===== config.mk =====
export PLATFORM = ihp-sg13g2
export DESIGN_NAME = bus_arbiter_flat
export DESIGN_NICKNAME = d
export VERILOG_FILES = /design/src/rtl/mycpu_pkg.sv /design/src/rtl/bus_arbiter_if.sv /design/src/rtl/arb_wait_cnt.sv /design/src/rtl/bus_arbiter.sv /design/src/flat_wrapper.sv
export SDC_FILE = /design/constraint.sdc
export NUM_CORES = 1
export LEC_CHECK = 0
export BUFFER_PORTS_ARGS = -buffer_cell sg13g2_buf_1
export CAP_MARGIN = 40
export CORE_MARGIN = 20
export CORE_UTILIZATION = 30
export CTS_CLUSTER_SIZE = 8
export DETAILED_ROUTE_END_ITERATION = 12
export HOLD_SLACK_MARGIN = 0.1
export PLACE_DENSITY = 0.51
export SYNTH_ARGS = -nofsm -noshare
export SYNTH_HDL_FRONTEND = slang
export SYNTH_SLANG_ARGS = --single-unit

===== constraint.sdc =====
create_clock -name clk -period 3.25 [get_ports clk]
set_input_delay 0.4875 -clock clk [delete_from_list [all_inputs] [get_ports clk]]
set_output_delay 0.4875 -clock clk [all_outputs]
set_load 0.01 [all_outputs]

===== src/rtl/mycpu_pkg.sv =====
// mycpu_pkg: shared types and constants for the CPU/DMA bus arbiter.
//   arb_state_t   : arbiter FSM states (IDLE, ACCESS, DONE)
//   arb_id_t      : requester identity (ARB_CPU, ARB_DMA)
//   arb_req_t     : one latched bus request (address, data, write, space)
//   ARB_CNT_W     : width of the wait-cycle counter; wait counts must fit in it
//   arb_wait_load : picks the wait count for an access from its space select
package mycpu_pkg;

  typedef enum logic [1:0] {
    IDLE,
    ACCESS,
    DONE
  } arb_state_t;

  typedef enum logic {
    ARB_CPU,
    ARB_DMA
  } arb_id_t;

  typedef struct packed {
    logic [15:0] a;
    logic [15:0] d;
    logic        wen;
    logic        iom;
  } arb_req_t;

  localparam int unsigned ARB_CNT_W   = 4;
  localparam int unsigned ARB_CNT_MAX = (1 << ARB_CNT_W) - 1;

  // Wait count for an access: IO space uses wait_io, memory uses wait_mem.
  // Values beyond the counter range are clamped so a bad parameter cannot
  // silently wrap to a short wait.
  function automatic logic [ARB_CNT_W-1:0] arb_wait_load(
    input logic        iom,
    input int unsigned wait_mem,
    input int unsigned wait_io
  );
    int unsigned w;
    w = iom ? wait_io : wait_mem;
    if (w > ARB_CNT_MAX) w = ARB_CNT_MAX;
    return w[ARB_CNT_W-1:0];
  endfunction

endpackage


===== src/rtl/bus_arbiter_if.sv =====
// bus_arbiter_if: all requester-side and pin-side signals of the bus arbiter.
//   cpu_* / dma_* : request inputs (req, a, d, wen, iom) and responses
//                   (rdy pulse, read data) for each requester
//   a_out, d_out, wen_out, iom_out : bus pins driven by the arbiter
//   d_in, io_in   : read data returned from memory and IO
//   cpu_grants_out, dma_grants_out : grant counters, only with BUS_ARB_PERF_EN
// Modports: slave = the arbiter itself, master = requesters and bus model.
interface bus_arbiter_if;

  logic        cpu_req_in;
  logic [15:0] cpu_a_in;
  logic [15:0] cpu_d_in;
  logic        cpu_wen_in;
  logic        cpu_iom_in;
  logic        cpu_rdy_out;
  logic [15:0] cpu_d_out;

  logic        dma_req_in;
  logic [15:0] dma_a_in;
  logic [15:0] dma_d_in;
  logic        dma_wen_in;
  logic        dma_iom_in;
  logic        dma_rdy_out;
  logic [15:0] dma_d_out;

  logic [15:0] a_out;
  logic [15:0] d_out;
  logic        wen_out;
  logic        iom_out;
  logic [15:0] d_in;
  logic [15:0] io_in;

`ifdef BUS_ARB_PERF_EN
  logic [15:0] cpu_grants_out;
  logic [15:0] dma_grants_out;
`endif

  modport slave (
    input  cpu_req_in, cpu_a_in, cpu_d_in, cpu_wen_in, cpu_iom_in,
    output cpu_rdy_out, cpu_d_out,
    input  dma_req_in, dma_a_in, dma_d_in, dma_wen_in, dma_iom_in,
    output dma_rdy_out, dma_d_out,
    output a_out, d_out, wen_out, iom_out,
    input  d_in, io_in
`ifdef BUS_ARB_PERF_EN
    , output cpu_grants_out, dma_grants_out
`endif
  );

  modport master (
    output cpu_req_in, cpu_a_in, cpu_d_in, cpu_wen_in, cpu_iom_in,
    input  cpu_rdy_out, cpu_d_out,
    output dma_req_in, dma_a_in, dma_d_in, dma_wen_in, dma_iom_in,
    input  dma_rdy_out, dma_d_out,
    input  a_out, d_out, wen_out, iom_out,
    output d_in, io_in
`ifdef BUS_ARB_PERF_EN
    , input cpu_grants_out, dma_grants_out
`endif
  );

endinterface


===== src/rtl/arb_wait_cnt.sv =====
// arb_wait_cnt: loadable down-counter that times the wait cycles of one
// bus access.
//   clk, rst : clock, asynchronous active-high reset
//   load     : load load_val (takes priority over counting)
//   load_val : number of extra wait cycles for the access
//   en       : count down by one per cycle; holds at zero
//   zero     : counter is zero (last cycle of the access)
module arb_wait_cnt
  import mycpu_pkg::*;
(
  input  logic                 clk,
  input  logic                 rst,
  input  logic                 load,
  input  logic [ARB_CNT_W-1:0] load_val,
  input  logic                 en,
  output logic                 zero
);

  logic [ARB_CNT_W-1:0] count;

  // NOTE: clocked state uses non-blocking (<=) so every register samples the
  // pre-edge values of the others; blocking here would create ordering races.
  always_ff @(posedge clk or posedge rst) begin
    if (rst) begin
      count <= '0;
    end else if (load) begin
      count <= load_val;
    end else if (en && (count != '0)) begin
      count <= count - 1'b1;
    end
  end

  assign zero = (count == '0);

endmodule


===== src/rtl/bus_arbiter.sv =====
// bus_arbiter: shares the external memory/IO bus between the CPU and a DMA
// engine. One requester is granted at a time (round-robin on ties), the
// request is latched, the bus is held for 1+W cycles (W = WAIT_MEM or
// WAIT_IO), read data is captured in the last bus cycle and the grantee sees
// a one-cycle rdy pulse in the following DONE cycle.
//   clk, rst : clock, asynchronous active-high reset
//   bus      : bus_arbiter_if.slave carrying both requesters and the pins
// Parameters: WAIT_MEM (memory wait cycles), WAIT_IO (IO wait cycles), each
// at most 15.
// Optional feature, macro BUS_ARB_PERF_EN: saturating 16-bit grant counters
// per requester on bus.cpu_grants_out / bus.dma_grants_out.
module bus_arbiter
  import mycpu_pkg::*;
#(
  parameter int unsigned WAIT_MEM = 1,
  parameter int unsigned WAIT_IO  = 2
) (
  input  logic          clk,
  input  logic          rst,
  bus_arbiter_if.slave  bus
);

  arb_state_t state, state_next;
  arb_id_t    grant;       // requester owning the current access
  arb_id_t    last_grant;  // loser of the next tie
  arb_req_t   req_q;       // request latched at grant time

  logic           grant_en;
  arb_id_t        grant_sel;
  arb_req_t       sel_req;
  logic           cnt_load;
  logic           cnt_en;
  logic           cnt_zero;
  logic           in_access;
  logic           last_cycle;
  logic [15:0]    rd_bus;
  logic [15:0]    cpu_rdata;
  logic [15:0]    dma_rdata;

  // Request fields of whichever requester the grant logic selects.
  assign sel_req = (grant_sel == ARB_CPU)
                 ? '{a: bus.cpu_a_in, d: bus.cpu_d_in, wen: bus.cpu_wen_in, iom: bus.cpu_iom_in}
                 : '{a: bus.dma_a_in, d: bus.dma_d_in, wen: bus.dma_wen_in, iom: bus.dma_iom_in};

  // ---------------------------------------------------------------------
  // FSM: state register
  // ---------------------------------------------------------------------
  always_ff @(posedge clk or posedge rst) begin
    if (rst) begin
      state <= IDLE;
    end else begin
      state <= state_next;
    end
  end

  // ---------------------------------------------------------------------
  // FSM: next state, grant decision, counter control
  // ---------------------------------------------------------------------
  // NOTE: every signal written here gets a default first, so no path leaves
  // it unassigned and no latch is inferred.
  always_comb begin
    state_next = state;
    grant_en   = 1'b0;
    grant_sel  = ARB_CPU;
    cnt_load   = 1'b0;
    cnt_en     = 1'b0;

    unique case (state)
      IDLE: begin
        if (bus.cpu_req_in && bus.dma_req_in) begin
          // Tie: the requester that did not win last time goes now.
          grant_en  = 1'b1;
          grant_sel = (last_grant == ARB_CPU) ? ARB_DMA : ARB_CPU;
        end else if (bus.cpu_req_in) begin
          grant_en  = 1'b1;
          grant_sel = ARB_CPU;
        end else if (bus.dma_req_in) begin
          grant_en  = 1'b1;
          grant_sel = ARB_DMA;
        end
        if (grant_en) begin
          cnt_load   = 1'b1;
          state_next = ACCESS;
        end
      end

      ACCESS: begin
        cnt_en = 1'b1;
        if (cnt_zero) state_next = DONE;
      end

      DONE: begin
        state_next = IDLE;
      end

      default: begin
        state_next = IDLE;
      end
    endcase
  end

  arb_wait_cnt u_wait_cnt (
    .clk      (clk),
    .rst      (rst),
    .load     (cnt_load),
    .load_val (arb_wait_load(sel_req.iom, WAIT_MEM, WAIT_IO)),
    .en       (cnt_en),
    .zero     (cnt_zero)
  );

  assign in_access  = (state == ACCESS);
  assign last_cycle = in_access && cnt_zero;
  assign rd_bus     = req_q.iom ? bus.io_in : bus.d_in;

  // ---------------------------------------------------------------------
  // Grant bookkeeping, request latch and read-data capture
  // ---------------------------------------------------------------------
  always_ff @(posedge clk or posedge rst) begin
    if (rst) begin
      grant      <= ARB_CPU;
      last_grant <= ARB_DMA;  // CPU wins the first tie after reset
      req_q      <= '0;
      cpu_rdata  <= '0;
      dma_rdata  <= '0;
    end else begin
      if (grant_en) begin
        grant      <= grant_sel;
        last_grant <= grant_sel;
        req_q      <= sel_req;
      end
      // Loaded on writes too; the value is then simply whatever the bus held.
      if (last_cycle) begin
        if (grant == ARB_CPU) cpu_rdata <= rd_bus;
        else                  dma_rdata <= rd_bus;
      end
    end
  end

  // ---------------------------------------------------------------------
  // Outputs: decoded from registers only, so no input reaches a pin
  // combinationally. Bus pins are forced to 0 outside ACCESS, and the write
  // strobe is confined to the last ACCESS cycle.
  // ---------------------------------------------------------------------
  assign bus.a_out       = in_access ? req_q.a   : '0;
  assign bus.d_out       = in_access ? req_q.d   : '0;
  assign bus.iom_out     = in_access & req_q.iom;
  assign bus.wen_out     = last_cycle & req_q.wen;

  assign bus.cpu_rdy_out = (state == DONE) && (grant == ARB_CPU);
  assign bus.dma_rdy_out = (state == DONE) && (grant == ARB_DMA);
  assign bus.cpu_d_out   = cpu_rdata;
  assign bus.dma_d_out   = dma_rdata;

`ifdef BUS_ARB_PERF_EN
  logic [15:0] cpu_grants_q;
  logic [15:0] dma_grants_q;

  // Saturating grant counters; cleared only by reset.
  always_ff @(posedge clk or posedge rst) begin
    if (rst) begin
      cpu_grants_q <= '0;
      dma_grants_q <= '0;
    end else if (grant_en) begin
      if (grant_sel == ARB_CPU) begin
        if (cpu_grants_q != 16'hFFFF) cpu_grants_q <= cpu_grants_q + 16'd1;
      end else begin
        if (dma_grants_q != 16'hFFFF) dma_grants_q <= dma_grants_q + 16'd1;
      end
    end
  end

  assign bus.cpu_grants_out = cpu_grants_q;
  assign bus.dma_grants_out = dma_grants_q;
`endif

endmodule


===== src/flat_wrapper.sv =====
// flat-port wrapper written by rule: the top's interface ports become plain ports
module bus_arbiter_flat import mycpu_pkg::*;
#(
  parameter int unsigned WAIT_MEM = 1,
  parameter int unsigned WAIT_IO  = 2
)
  (clk, rst, bus_cpu_req_in, bus_cpu_a_in, bus_cpu_d_in, bus_cpu_wen_in, bus_cpu_iom_in, bus_cpu_rdy_out, bus_cpu_d_out, bus_dma_req_in, bus_dma_a_in, bus_dma_d_in, bus_dma_wen_in, bus_dma_iom_in, bus_dma_rdy_out, bus_dma_d_out, bus_a_out, bus_d_out, bus_wen_out, bus_iom_out, bus_d_in, bus_io_in);
  bus_arbiter_if bus_i ();
  input  logic clk;
  input  logic rst;
  input wire logic [$bits(bus_i.cpu_req_in)-1:0] bus_cpu_req_in;
  input wire logic [$bits(bus_i.cpu_a_in)-1:0] bus_cpu_a_in;
  input wire logic [$bits(bus_i.cpu_d_in)-1:0] bus_cpu_d_in;
  input wire logic [$bits(bus_i.cpu_wen_in)-1:0] bus_cpu_wen_in;
  input wire logic [$bits(bus_i.cpu_iom_in)-1:0] bus_cpu_iom_in;
  output wire logic [$bits(bus_i.cpu_rdy_out)-1:0] bus_cpu_rdy_out;
  output wire logic [$bits(bus_i.cpu_d_out)-1:0] bus_cpu_d_out;
  input wire logic [$bits(bus_i.dma_req_in)-1:0] bus_dma_req_in;
  input wire logic [$bits(bus_i.dma_a_in)-1:0] bus_dma_a_in;
  input wire logic [$bits(bus_i.dma_d_in)-1:0] bus_dma_d_in;
  input wire logic [$bits(bus_i.dma_wen_in)-1:0] bus_dma_wen_in;
  input wire logic [$bits(bus_i.dma_iom_in)-1:0] bus_dma_iom_in;
  output wire logic [$bits(bus_i.dma_rdy_out)-1:0] bus_dma_rdy_out;
  output wire logic [$bits(bus_i.dma_d_out)-1:0] bus_dma_d_out;
  output wire logic [$bits(bus_i.a_out)-1:0] bus_a_out;
  output wire logic [$bits(bus_i.d_out)-1:0] bus_d_out;
  output wire logic [$bits(bus_i.wen_out)-1:0] bus_wen_out;
  output wire logic [$bits(bus_i.iom_out)-1:0] bus_iom_out;
  input wire logic [$bits(bus_i.d_in)-1:0] bus_d_in;
  input wire logic [$bits(bus_i.io_in)-1:0] bus_io_in;
  assign bus_i.cpu_req_in = bus_cpu_req_in;
  assign bus_i.cpu_a_in = bus_cpu_a_in;
  assign bus_i.cpu_d_in = bus_cpu_d_in;
  assign bus_i.cpu_wen_in = bus_cpu_wen_in;
  assign bus_i.cpu_iom_in = bus_cpu_iom_in;
  assign bus_cpu_rdy_out = bus_i.cpu_rdy_out;
  assign bus_cpu_d_out = bus_i.cpu_d_out;
  assign bus_i.dma_req_in = bus_dma_req_in;
  assign bus_i.dma_a_in = bus_dma_a_in;
  assign bus_i.dma_d_in = bus_dma_d_in;
  assign bus_i.dma_wen_in = bus_dma_wen_in;
  assign bus_i.dma_iom_in = bus_dma_iom_in;
  assign bus_dma_rdy_out = bus_i.dma_rdy_out;
  assign bus_dma_d_out = bus_i.dma_d_out;
  assign bus_a_out = bus_i.a_out;
  assign bus_d_out = bus_i.d_out;
  assign bus_wen_out = bus_i.wen_out;
  assign bus_iom_out = bus_i.iom_out;
  assign bus_i.d_in = bus_d_in;
  assign bus_i.io_in = bus_io_in;
  bus_arbiter #(.WAIT_MEM(WAIT_MEM), .WAIT_IO(WAIT_IO)) u_core (.clk(clk), .rst(rst), .bus(bus_i));
endmodule

==> results by group, run 1 <==
CTS
  • Root buffer cell: buf_8
  • Skew-Pair Late Insertion Delay: 290 ps
  • PostCTS Resize Cnt: 0
  • Postcts setup bufs: 0
  • Clock-pin slew on the worst setup and hold paths: 30 ps
  • H-tree depth: 4
  • # clock sinks: 74
  • Bufs on Longest Clock Path: 2
  • CTS tree: built
  • Total CTS buffers: 17
  • Hold_buf cts: 0

Power
  • P_sw: 1.01 mW
  • Clock Power Share: 24.7%
  • P_leak: 846 nW
  • Final Power: 4.27 mW
  • Net Sw Frac: 23.6%
  • Comb power frac: 28.3%
  • Peak VDD IR: 6110 uV
  • Internal power: 3.26 mW
  • Seq pwr share: 47.0%
  • Power Dens Cells: 493 nW/um^2

Finish
  • Post-route core utilization: 40.8%
  • Share of layout cells above drive strength 1: 4.27%
  • Final instance area: 8670 um^2
  • Non-filler cells, final: 492
  • Nets: 592
  • Area Growth Syn to Fin: 31.0%
  • Diodes inserted: 0

Placement
  • Port Buf Inserts: 171
  • Placed insts: 469
  • Routability cong.: 0.608
  • Pre-CTS setup slack: 1310 ps
  • Cell Area, Placed: 7880 um^2
  • Dpl hpwl: 12,700 um

Drt
  • Drt total wl: 15,300 um
  • Metal3 wire len: 8390 um
  • Vias per cell: 5.46
  • Remaining routing DRC violations: 0
  • 1st-pass router iterations: 4
  • Post-route antenna net violation count: 0
  • Vias: 2,687
  • Wire length on Metal2: 6900 um
  • Iter 0 DRT Violations: 63
  • Wire per inst: 31.1 um
  • Metal4 WL post-DR: 21 um

Global routing
  • Largest net degree at the start of global routing: 17
  • Total grt overflow: 0
  • First-pass GRT wire length: 23,100 um
  • Vias in the first global route: 3,145
  • Initial antenna violation count: 0
  • GRT Overall Usage: 5.91%

STA
  • Slew Viols, Final: 0
  • Setup_tns: 0 ps
  • # setup viols final: 0
  • Worst Setup Slack, final: 1210 ps
  • Min Tclk post-route: 2040 ps
  • RSZ-0062 raised after global routing: no
  • Final hold vios: 0
  • Min Hold Slack: 313 ps
  • Highest clock rate: 491 MHz
  • Post-route clock period utilization: 62.6%
  • Worst slew pin tran: 610 ps
  • Relative slew slack: 75.7%
  • Clock skew: 4.41 ps
  • Pins over their fanout limit: 1

Logic synthesis
  • Leading area contributor after synthesis: dfrbpq_1
  • Synth Warn #: 1
  • Synth cell types: 21
  • #FFs+latches synth: 74
  • Mapped Area: 6610 um^2
  • Yosys top cell area share: 54.8%
  • Mean area per synthesized cell: 23.4 um^2
  • Post-synthesis instance total: 283
  • Sequential area share after synthesis: 54.8%
  • Syn Nets: 387
  • Synth top area cells: dfrbpq_1 (55%), mux2_1 (32%), and2_1 (4.9%), buf_8 (1.4%), buf_2 (1.1%)

Setup path
  • WP data required: 2760 ps
  • Highest fanout seen on the critical path: 8
  • Critical path, cell by cell: nor2b_2 -> buf_1 -> buf_1 -> buf_1 -> and2_1 -> buf_1
  • Critical path class: reg2out
  • Critical Path AT: 1550 ps
  • Slowest CP cell: dfrbpq_1
  • Crit-path most repeated cell: buf_1
  • Flop2flop setup slack: 1620 ps
  • CP max stage delay: 250 ps
  • Capturing element type of the critical path: output pin
  • CP startpoint kind: register

Die
  • Die area: 35,500 um^2
  • Row cnt: 38
  • Die X: 188 um
  • Die Y: 188 um
  • Core ar.: 21,200 um^2
  • IO Count: 172
  • Initial Util: 31.1%
  • Num tapcells: 0

Status
  • Outcome: complete, but fails checks
  • Failing checks: fanout limit

Min path
  • Worst Hold Class: reg2reg

Flow run
  • Total of max-cap violations: 0
==> worst paths after layout <==
path	to	cells past startpoint	startpoint
max	bus_d_out[6]	6	u_core.state[0]
min	u_core.bus.cpu_d_out[5]	1	u_core.bus.cpu_d_out[5]
max reg2reg	u_core.bus.cpu_d_out[4]	6	u_core.state[0]
min reg2reg	u_core.bus.cpu_d_out[5]	1	u_core.bus.cpu_d_out[5]
max in group asynchronous	u_core.req_q[14]	5	rst
min in group asynchronous	u_core.bus.dma_d_out[15]	2	rst
==> cells by family (layout without fill, tap and decap cells) <==
group	Yosys count	after routing	share of synthesized area, %
mux	116	116	31.8
flops	74	74	54.8
simple gates	58	58	8.07
buf+inv	24	233	3.68
compound gates	11	11	1.62
==> area by class of cell <==
| class | instances | area, um^2 |
|---|---|---|
| Timing Repair Buffer | 204 | 1480 |
| Fill cell | 1285 | 12600 |
| Clock inverter | 6 | 32.7 |
| Clock buffer | 17 | 749 |
| Multi-Input combinational cell | 185 | 2750 |
| Sequential cell | 74 | 3630 |
| Inverter | 6 | 32.7 |
==> state kept, by name, summed over array words and instances (netlist names) <==
name                     cells
u_core.grant                 1
u_core.state                 2
u_core.u_wait_cnt.count      4
u_core.last_grant            1
u_core.req_q                34
u_core.bus.cpu_d_out        16
u_core.bus.dma_d_out        16
==> metal layers <==
metal | global-route usage [%] | vias to the layer above | part of all wire [%]
Metal4 | 0 | 0 | 0.14
Metal5 | 0 | - | 0
Metal3 | 11.0 | 10 | 55
Metal2 | 12.7 | 1221 | 45
Metal1 | - | 1456 | -
==> critical path, delay by kind of cell (launching register included) <==
family / cells / cell delay (ps)
buf+inv: 4 / 640
simple gates: 2 / 350
flops: 1 / 250
==> layout by cell type (no fill, tap or decap), drive strengths merged <==
cell type	count
a21o	1
a21oi	2
a22oi	2
and2	37
buf	221
dfrbpq	74
inv	12
mux2	116
nand2	7
nand2b	2
nor2	3
nor2b	1
nor3	5
nor4	1
o21ai	6
or2	1
or3	1
==> power groups by stage <==
| stage | clock network (mW) | registers, mW | logic (mW) |
|---|---|---|---|
| after floorplan | 0 | 2.01 | 0.844 |
| after global placement | 0 | 2.02 | 1.24 |
| after detailed placement | 0 | 2.02 | 1.24 |
| after CTS | 1.07 | 2.02 | 1.24 |
| after global routing | 1.11 | 2.05 | 1.34 |
| final | 1.05 | 2.01 | 1.21 |
==> synth_stat cells (all sizes together) <==
master and number:
mux2 116, dfrbpq 74, and2 37, buf 18, nand2 7, inv 6, o21ai 6, nor3 5
nor2 3, a21oi 2, a22oi 2, nand2b 2, a21o 1, nor2b 1, nor4 1, or2 1
or3 1
Note: power is estimated with default switching activity, not from simulation.
==> run 2, diff against run 1 <==
--- a/config.mk
+++ b/config.mk
@@ -5,6 +5,7 @@
 export SDC_FILE = /design/constraint.sdc
 export NUM_CORES = 1
 export LEC_CHECK = 0
+export ABC_AREA = 1
 export BUFFER_PORTS_ARGS = -buffer_cell sg13g2_buf_1
 export CAP_MARGIN = 40
 export CORE_MARGIN = 20
==> constraint.sdc (replaced) <==
create_clock -name clk -period 1.9 [get_ports clk]
set_input_delay 0.285 -clock clk [delete_from_list [all_inputs] [get_ports clk]]
set_output_delay 0.285 -clock clk [all_outputs]
set_load 0.01 [all_outputs]
==> run 2 against run 1 <==
Effect of this change: the run still ends with fanout limit unresolved; clock power is 70% higher; sequential power is 66% higher; first-iteration DRC count is 73% higher; cell count is 29% higher; via count is 25% higher; register-to-register slack worse by 1000 ps.
==> results by group, run 2 <==
Min path
  • Worst Hold Class: in2reg

Setup path
  • CP startpoint kind: register
  • Slowest CP cell: buf_1
  • Critical Path AT: 1260 ps
  • WP data required: 1620 ps
  • Highest fanout seen on the critical path: 8
  • Critical path, cell by cell: inv_1 -> nand2_1 -> buf_1 -> buf_1 -> nor2_1 -> buf_1
  • Capturing element type of the critical path: output pin
  • Critical path class: reg2out
  • Crit-path most repeated cell: buf_1
  • CP max stage delay: 200 ps

Die
  • Num tapcells: 0
  • Die area: 34,700 um^2
  • Core ar.: 21,000 um^2
  • Die X: 186 um
  • Row cnt: 38
  • IO Count: 172
  • Initial Util: 30.7%
  • Die Y: 186 um

Power
  • Power Dens Cells: 860 nW/um^2
  • P_leak: 814 nW
  • Peak VDD IR: 10,900 uV

STA
  • Min Tclk post-route: 1550 ps
  • RSZ-0062 raised after global routing: no
  • Slew Viols, Final: 0
  • Post-route clock period utilization: 81.5%
  • Relative slew slack: 90.6%
  • Worst slew pin tran: 235 ps
  • Min Hold Slack: 169 ps
  • Final hold vios: 0
  • Setup_tns: 0 ps
  • # setup viols final: 0
  • Worst Setup Slack, final: 351 ps
  • Pins over their fanout limit: 1
  • Highest clock rate: 646 MHz
  • Clock skew: 3.51 ps

CTS
  • PostCTS Resize Cnt: 0
  • Postcts setup bufs: 0
  • Clock-pin slew on the worst setup and hold paths: 30 ps
  • H-tree depth: 4
  • Root buffer cell: buf_8
  • CTS tree: built
  • Total CTS buffers: 17
  • # clock sinks: 74
  • Bufs on Longest Clock Path: 2
  • Skew-Pair Late Insertion Delay: 290 ps
  • Hold_buf cts: 0

Logic synthesis
  • Sequential area share after synthesis: 56.4%
  • Mean area per synthesized cell: 15.4 um^2
  • Ys flop type: dfrbpq_1
  • Mux cell area share after synthesis: 0%
  • Most numerous cell in the Yosys netlist: nand2_1
  • Mapped Area: 6430 um^2
  • Commonest cells in the netlist: nand2_1 (78), dfrbpq_1 (74), o21ai_1 (50)
  • XOR/XNOR Fraction of Synth Area: 0%
  • #FFs+latches synth: 74
  • Synth cell types: 19
  • Largest family of logic cells by synthesized area: simple AND/OR/NAND/NOR gates
  • Synth Warn #: 1
  • Post-synthesis instance total: 416
  • Simple-Gate Fraction of Synth Area: 18.2%
  • Synth top area cells: dfrbpq_1 (56%), nand2_1 (8.8%), o21ai_1 (7.1%), a22oi_1 (5.6%), a21oi_1 (5.1%)
  • Yosys top cell area share: 56.4%
  • Compound-Gate Fraction of Synth Area: 17.7%
  • Syn Nets: 520
  • Leading area contributor after synthesis: dfrbpq_1

Finish
  • Commonest non-fill, non-tap cell in the layout: buf_1
  • Diodes inserted: 0
  • Area Growth Syn to Fin: 34.0%
  • Post-route core utilization: 41.1%
  • Commonest cells after routing, fill and taps aside: buf_1 (217), nand2_1 (78), dfrbpq_1 (74)
  • Share of layout cells above drive strength 1: 4.88%
  • Register name with the most flops: u_core.req_q
  • Nets: 735
  • Max reg flops: 34

Drt
  • Metal3 wire len: 9370 um
  • Drt total wl: 16,800 um
  • Metal4 WL post-DR: 68 um
  • Remaining routing DRC violations: 0
  • Wire length on Metal2: 7370 um
  • Vias: 3,370
  • Vias per cell: 5.31
  • Wire per inst: 26.5 um
  • 1st-pass router iterations: 4
  • Post-route antenna net violation count: 0
  • Iter 0 DRT Violations: 109

Global routing
  • Total grt overflow: 0
  • Largest net degree at the start of global routing: 17
  • Initial antenna violation count: 0
  • GRT Overall Usage: 6.50%
  • Vias in the first global route: 3,740
  • First-pass GRT wire length: 25,000 um

Placement
  • Pre-CTS setup slack: 468 ps
  • Routability cong.: 0.609
  • Dpl hpwl: 14,200 um
  • Port Buf Inserts: 171

Flow run
  • Total of max-cap violations: 0

Status
  • Outcome: complete, but fails checks
  • Failing checks: fanout limit
run 2: final cells by class:
| cell class | instances | area [um^2] |
|---|---|---|
| inverters | 46 | 254 |
| clock inverters | 6 | 32.7 |
| fillers | 1349 | 12300 |
| multi-input cells | 269 | 2310 |
| repair buffers | 223 | 1640 |
| flip-flops and latches | 74 | 3630 |
| clock buffers | 17 | 749 |
run 2: worst paths after layout:
kind | start | end | slack, ps | cells past startpoint
hold / removal | bus_dma_a_in[12] | u_core.req_q[30] | 170 | 3
max in group asynchronous | rst | u_core.bus.cpu_d_out[4] | 1100 | 4
min in group asynchronous | rst | u_core.bus.dma_d_out[12] | 340 | 2
setup / recovery | u_core.state[1] | bus_a_out[4] | 350 | 6
setup reg to reg | u_core.u_wait_cnt.count[0] | u_core.bus.cpu_d_out[6] | 610 | 7
hold reg to reg | u_core.bus.dma_d_out[9] | u_core.bus.dma_d_out[9] | 290 | 2
run 2: logic make-up (layout without fill, tap and decap cells):
family / after synthesis / count (layout)
flip-flops: 74 / 74
AO/OA/AOI/OAI: 119 / 119
buffers and inverters: 73 / 292
AND/OR/NAND/NOR: 150 / 150
run 2: per-stage QoR:
stage          instances  total power, mW  area, um^2
3_5_place_dp         612             5.68        7830
2_1_floorplan        416             4.72        6430
4_1_cts              635             7.51        8610
3_3_place_gp         612             5.67        7830
5_1_grt              635             7.88        8610
6_report             635             7.41        8610
run 2: power breakdown:
part / internal [mW] / switching (mW)
logic: 0.808 / 1.46
clock network: 1.27 / 0.527
registers: 3.16 / 0.187
run 2: routing by layer:
metal / global-route usage (%) / share of wire [%]
Metal4: 0 / 0.40
Metal3: 12.7 / 56
Metal2: 13.2 / 44
Metal5: 0 / 0
run 2: worst max-delay path: cells and delay by family (launching register included):
| family | cells | cell delay [ps] |
|---|---|---|
| flip-flops | 1 | 180 |
| AND/OR/NAND/NOR | 2 | 270 |
| buffers and inverters | 4 | 520 |
==> run 3, diff against run 2 <==
==> constraint.sdc (replaced) <==
create_clock -name clk -period 1.5 [get_ports clk]
set_input_delay 0.225 -clock clk [delete_from_list [all_inputs] [get_ports clk]]
set_output_delay 0.225 -clock clk [all_outputs]
set_load 0.01 [all_outputs]
==> run 3 against run 2 <==
Effect of this change: clock power up 27%; the flow still finishes with violations (fanout limit); combinational power up 30%; critical path depth unchanged; sequential share of layout area down 1.3 points; worst setup slack worse by 180 ps; cell count up 3.3%; first-iteration DRC count up 24%; sequential cell count unchanged.
==> results by group, run 3 (synthesis gave the netlist of run 2 again) <==
Min path
  • Min-delay src: bus_dma_wen_in
  • Worst Hold Class: in2reg
  • Hold Path Sink: u_core.req_q[1]
  • Hold Crit Depth: 3

CTS
  • Total CTS buffers: 17
  • Clock-pin slew on the worst setup and hold paths: 30 ps
  • Root buffer cell: buf_8
  • # clock sinks: 74
  • Bufs on Longest Clock Path: 2
  • H-tree depth: 4
  • CTS tree: built
  • Postcts setup bufs: 0
  • Skew-Pair Late Insertion Delay: 290 ps

Global routing
  • Vias in the first global route: 3,900
  • GR Util Metal4: 0%
  • First-pass GRT wire length: 26,200 um
  • GRT Overall Usage: 6.79%
  • Metal3 Usage GRT: 12.4%
  • GRT busiest layer: Metal2
  • Total grt overflow: 0
  • Largest net degree at the start of global routing: 17
  • Initial antenna violation count: 0
  • Metal2 Use GR: 15.0%

STA
  • Pins over their fanout limit: 1
  • Post-route clock period utilization: 88.8%
  • Worst Setup Slack, final: 168 ps
  • Highest clock rate: 751 MHz
  • Setup_tns: 0 ps
  • Slew Viols, Final: 0
  • # setup viols final: 0
  • Min Hold Slack: 111 ps
  • Relative slew slack: 90.4%
  • Worst slew pin tran: 242 ps
  • Final hold vios: 0
  • Clock skew: 5.97 ps
  • RSZ-0062 raised after global routing: no
  • Min Tclk post-route: 1330 ps

Setup path
  • Highest fanout seen on the critical path: 8
  • Worst flop-to-flop path endpoint: u_core.req_q[31]
  • Reg2reg path depth: 7
  • Reg-to-reg startpoint: u_core.state[0]
  • Crit-path most repeated cell: buf_2
  • CP startpoint kind: register
  • Critical Path AT: 1110 ps
  • Capturing element type of the critical path: output pin
  • WP data required: 1270 ps
  • CP max stage delay: 180 ps
  • Slowest CP cell: dfrbpq_1
  • Flop2flop setup slack: 270 ps
  • Critical path, cell by cell: inv_1 -> nand2_2 -> buf_2 -> buf_2 -> nor2_1 -> buf_1
  • Critical path class: reg2out

Drt
  • Iter 0 DRT Violations: 135
  • 1st-pass router iterations: 4
  • Post-route antenna net violation count: 0
  • Vias: 3,533
  • Drt total wl: 17,400 um
  • Wire per inst: 26.5 um
  • Vias per cell: 5.39
  • Remaining routing DRC violations: 0

Finish
  • Multi-input logic area: 2320 um^2
  • Nets: 756
  • Max reg flops: 34
  • Share of layout cells above drive strength 1: 5.34%
  • Commonest cells after routing, fill and taps aside: buf_1 (224), nand2_1 (77), dfrbpq_1 (74)
  • Final instance area: 8880 um^2
  • Diodes inserted: 0
  • Commonest non-fill, non-tap cell in the layout: buf_1
  • Register area: 3630 um^2
  • Area Growth Syn to Fin: 38.1%
  • Fillers: 1,335
  • Register name with the most flops: u_core.req_q

Status
  • Outcome: complete, but fails checks
  • Failing checks: fanout limit

Die
  • Row cnt: 38
  • Die area: 34,700 um^2
  • IO Count: 172
  • Num tapcells: 0
  • Die Y: 186 um
  • Core ar.: 21,000 um^2
  • Die X: 186 um
  • Initial Util: 30.7%

Power
  • Power Dens Cells: 1070 nW/um^2
  • Final Power: 9.45 mW
  • P_leak: 800 nW
  • Peak VDD IR: 8670 uV

Flow run
  • Total of max-cap violations: 0

Placement
  • Routability cong.: 0.601
  • Cell Area, Placed: 7890 um^2
  • Port Buf Inserts: 171
  • Dpl hpwl: 14,400 um
  • Pre-CTS setup slack: 154 ps
-- run 3: changes by cell type in the layout (fill, tap and decap cells not counted) --
cell and delta:
inv_2 +1, inv_1 -1, buf_2 +3, dlygate4sd3_1 +12, buf_1 +7, buf_4 -1
nand2_1 -1, nand2_2 +1
-- run 3: area by class of cell --
| cell class | instances | share of cell area [%] |
|---|---|---|
| clock buffer | 17 | 8.44 |
| clock inverter | 6 | 0.368 |
| inverter | 46 | 2.88 |
| multi-input combinational | 269 | 26.1 |
| sequential | 74 | 40.8 |
| timing repair buffer | 244 | 21.4 |
-- run 3: repair_timing --
action | CTS | global route
resized for setup | 1 | 2
endpoints found under the setup margin | 8 | 11
hold endpoints to repair | 9 | 3
hold buffers | 9 | 3
-- run 3: report_power, final --
group | internal (mW) | total [mW] | switching (mW)
sequential | 4.00 | 4.24 | 0.242
clock | 1.60 | 2.27 | 0.665
combinational | 1.07 | 2.95 | 1.88
total | 6.67 | 9.45 | 2.78
-- run 3: metal layers --
metal	vias to the layer above	routed length [um]
Metal2	1589	8050
Metal3	38	9140
Metal5	-	0
Metal1	1906	-
Metal4	0	204
-- run 3: how the worst max path moves through the flow --
stage,from,endpoint,slack (ps),cells past startpoint
global route,u_core.state[1],bus_a_out[2],40,6
CTS,u_core.state[1],bus_a_out[2],10,6
finish,u_core.state[1],bus_a_out[2],170,6
detailed placement,bus_dma_req_in,u_core.req_q[31],150,9
global placement,bus_dma_req_in,u_core.req_q[24],230,9
floorplan,rst,u_core.bus.cpu_d_out[0],420,1
-- run 3: critical path, delay by kind of cell (launching register included) --
family / cells / cell delay (ps)
DFF: 1 / 180
and+or+nand+nor: 2 / 170
buffers and inverters: 4 / 460
-- run 3: metrics by stage --
| stage | util [%] | std cells |
|---|---|---|
| 2_1_floorplan | - | 416 |
| 6_report | 42.4 | 656 |
| 4_1_cts | 42.1 | 653 |
| 3_5_place_dp | 37.7 | 621 |
| 5_1_grt | 42.4 | 656 |
| 3_3_place_gp | 37.7 | 621 |
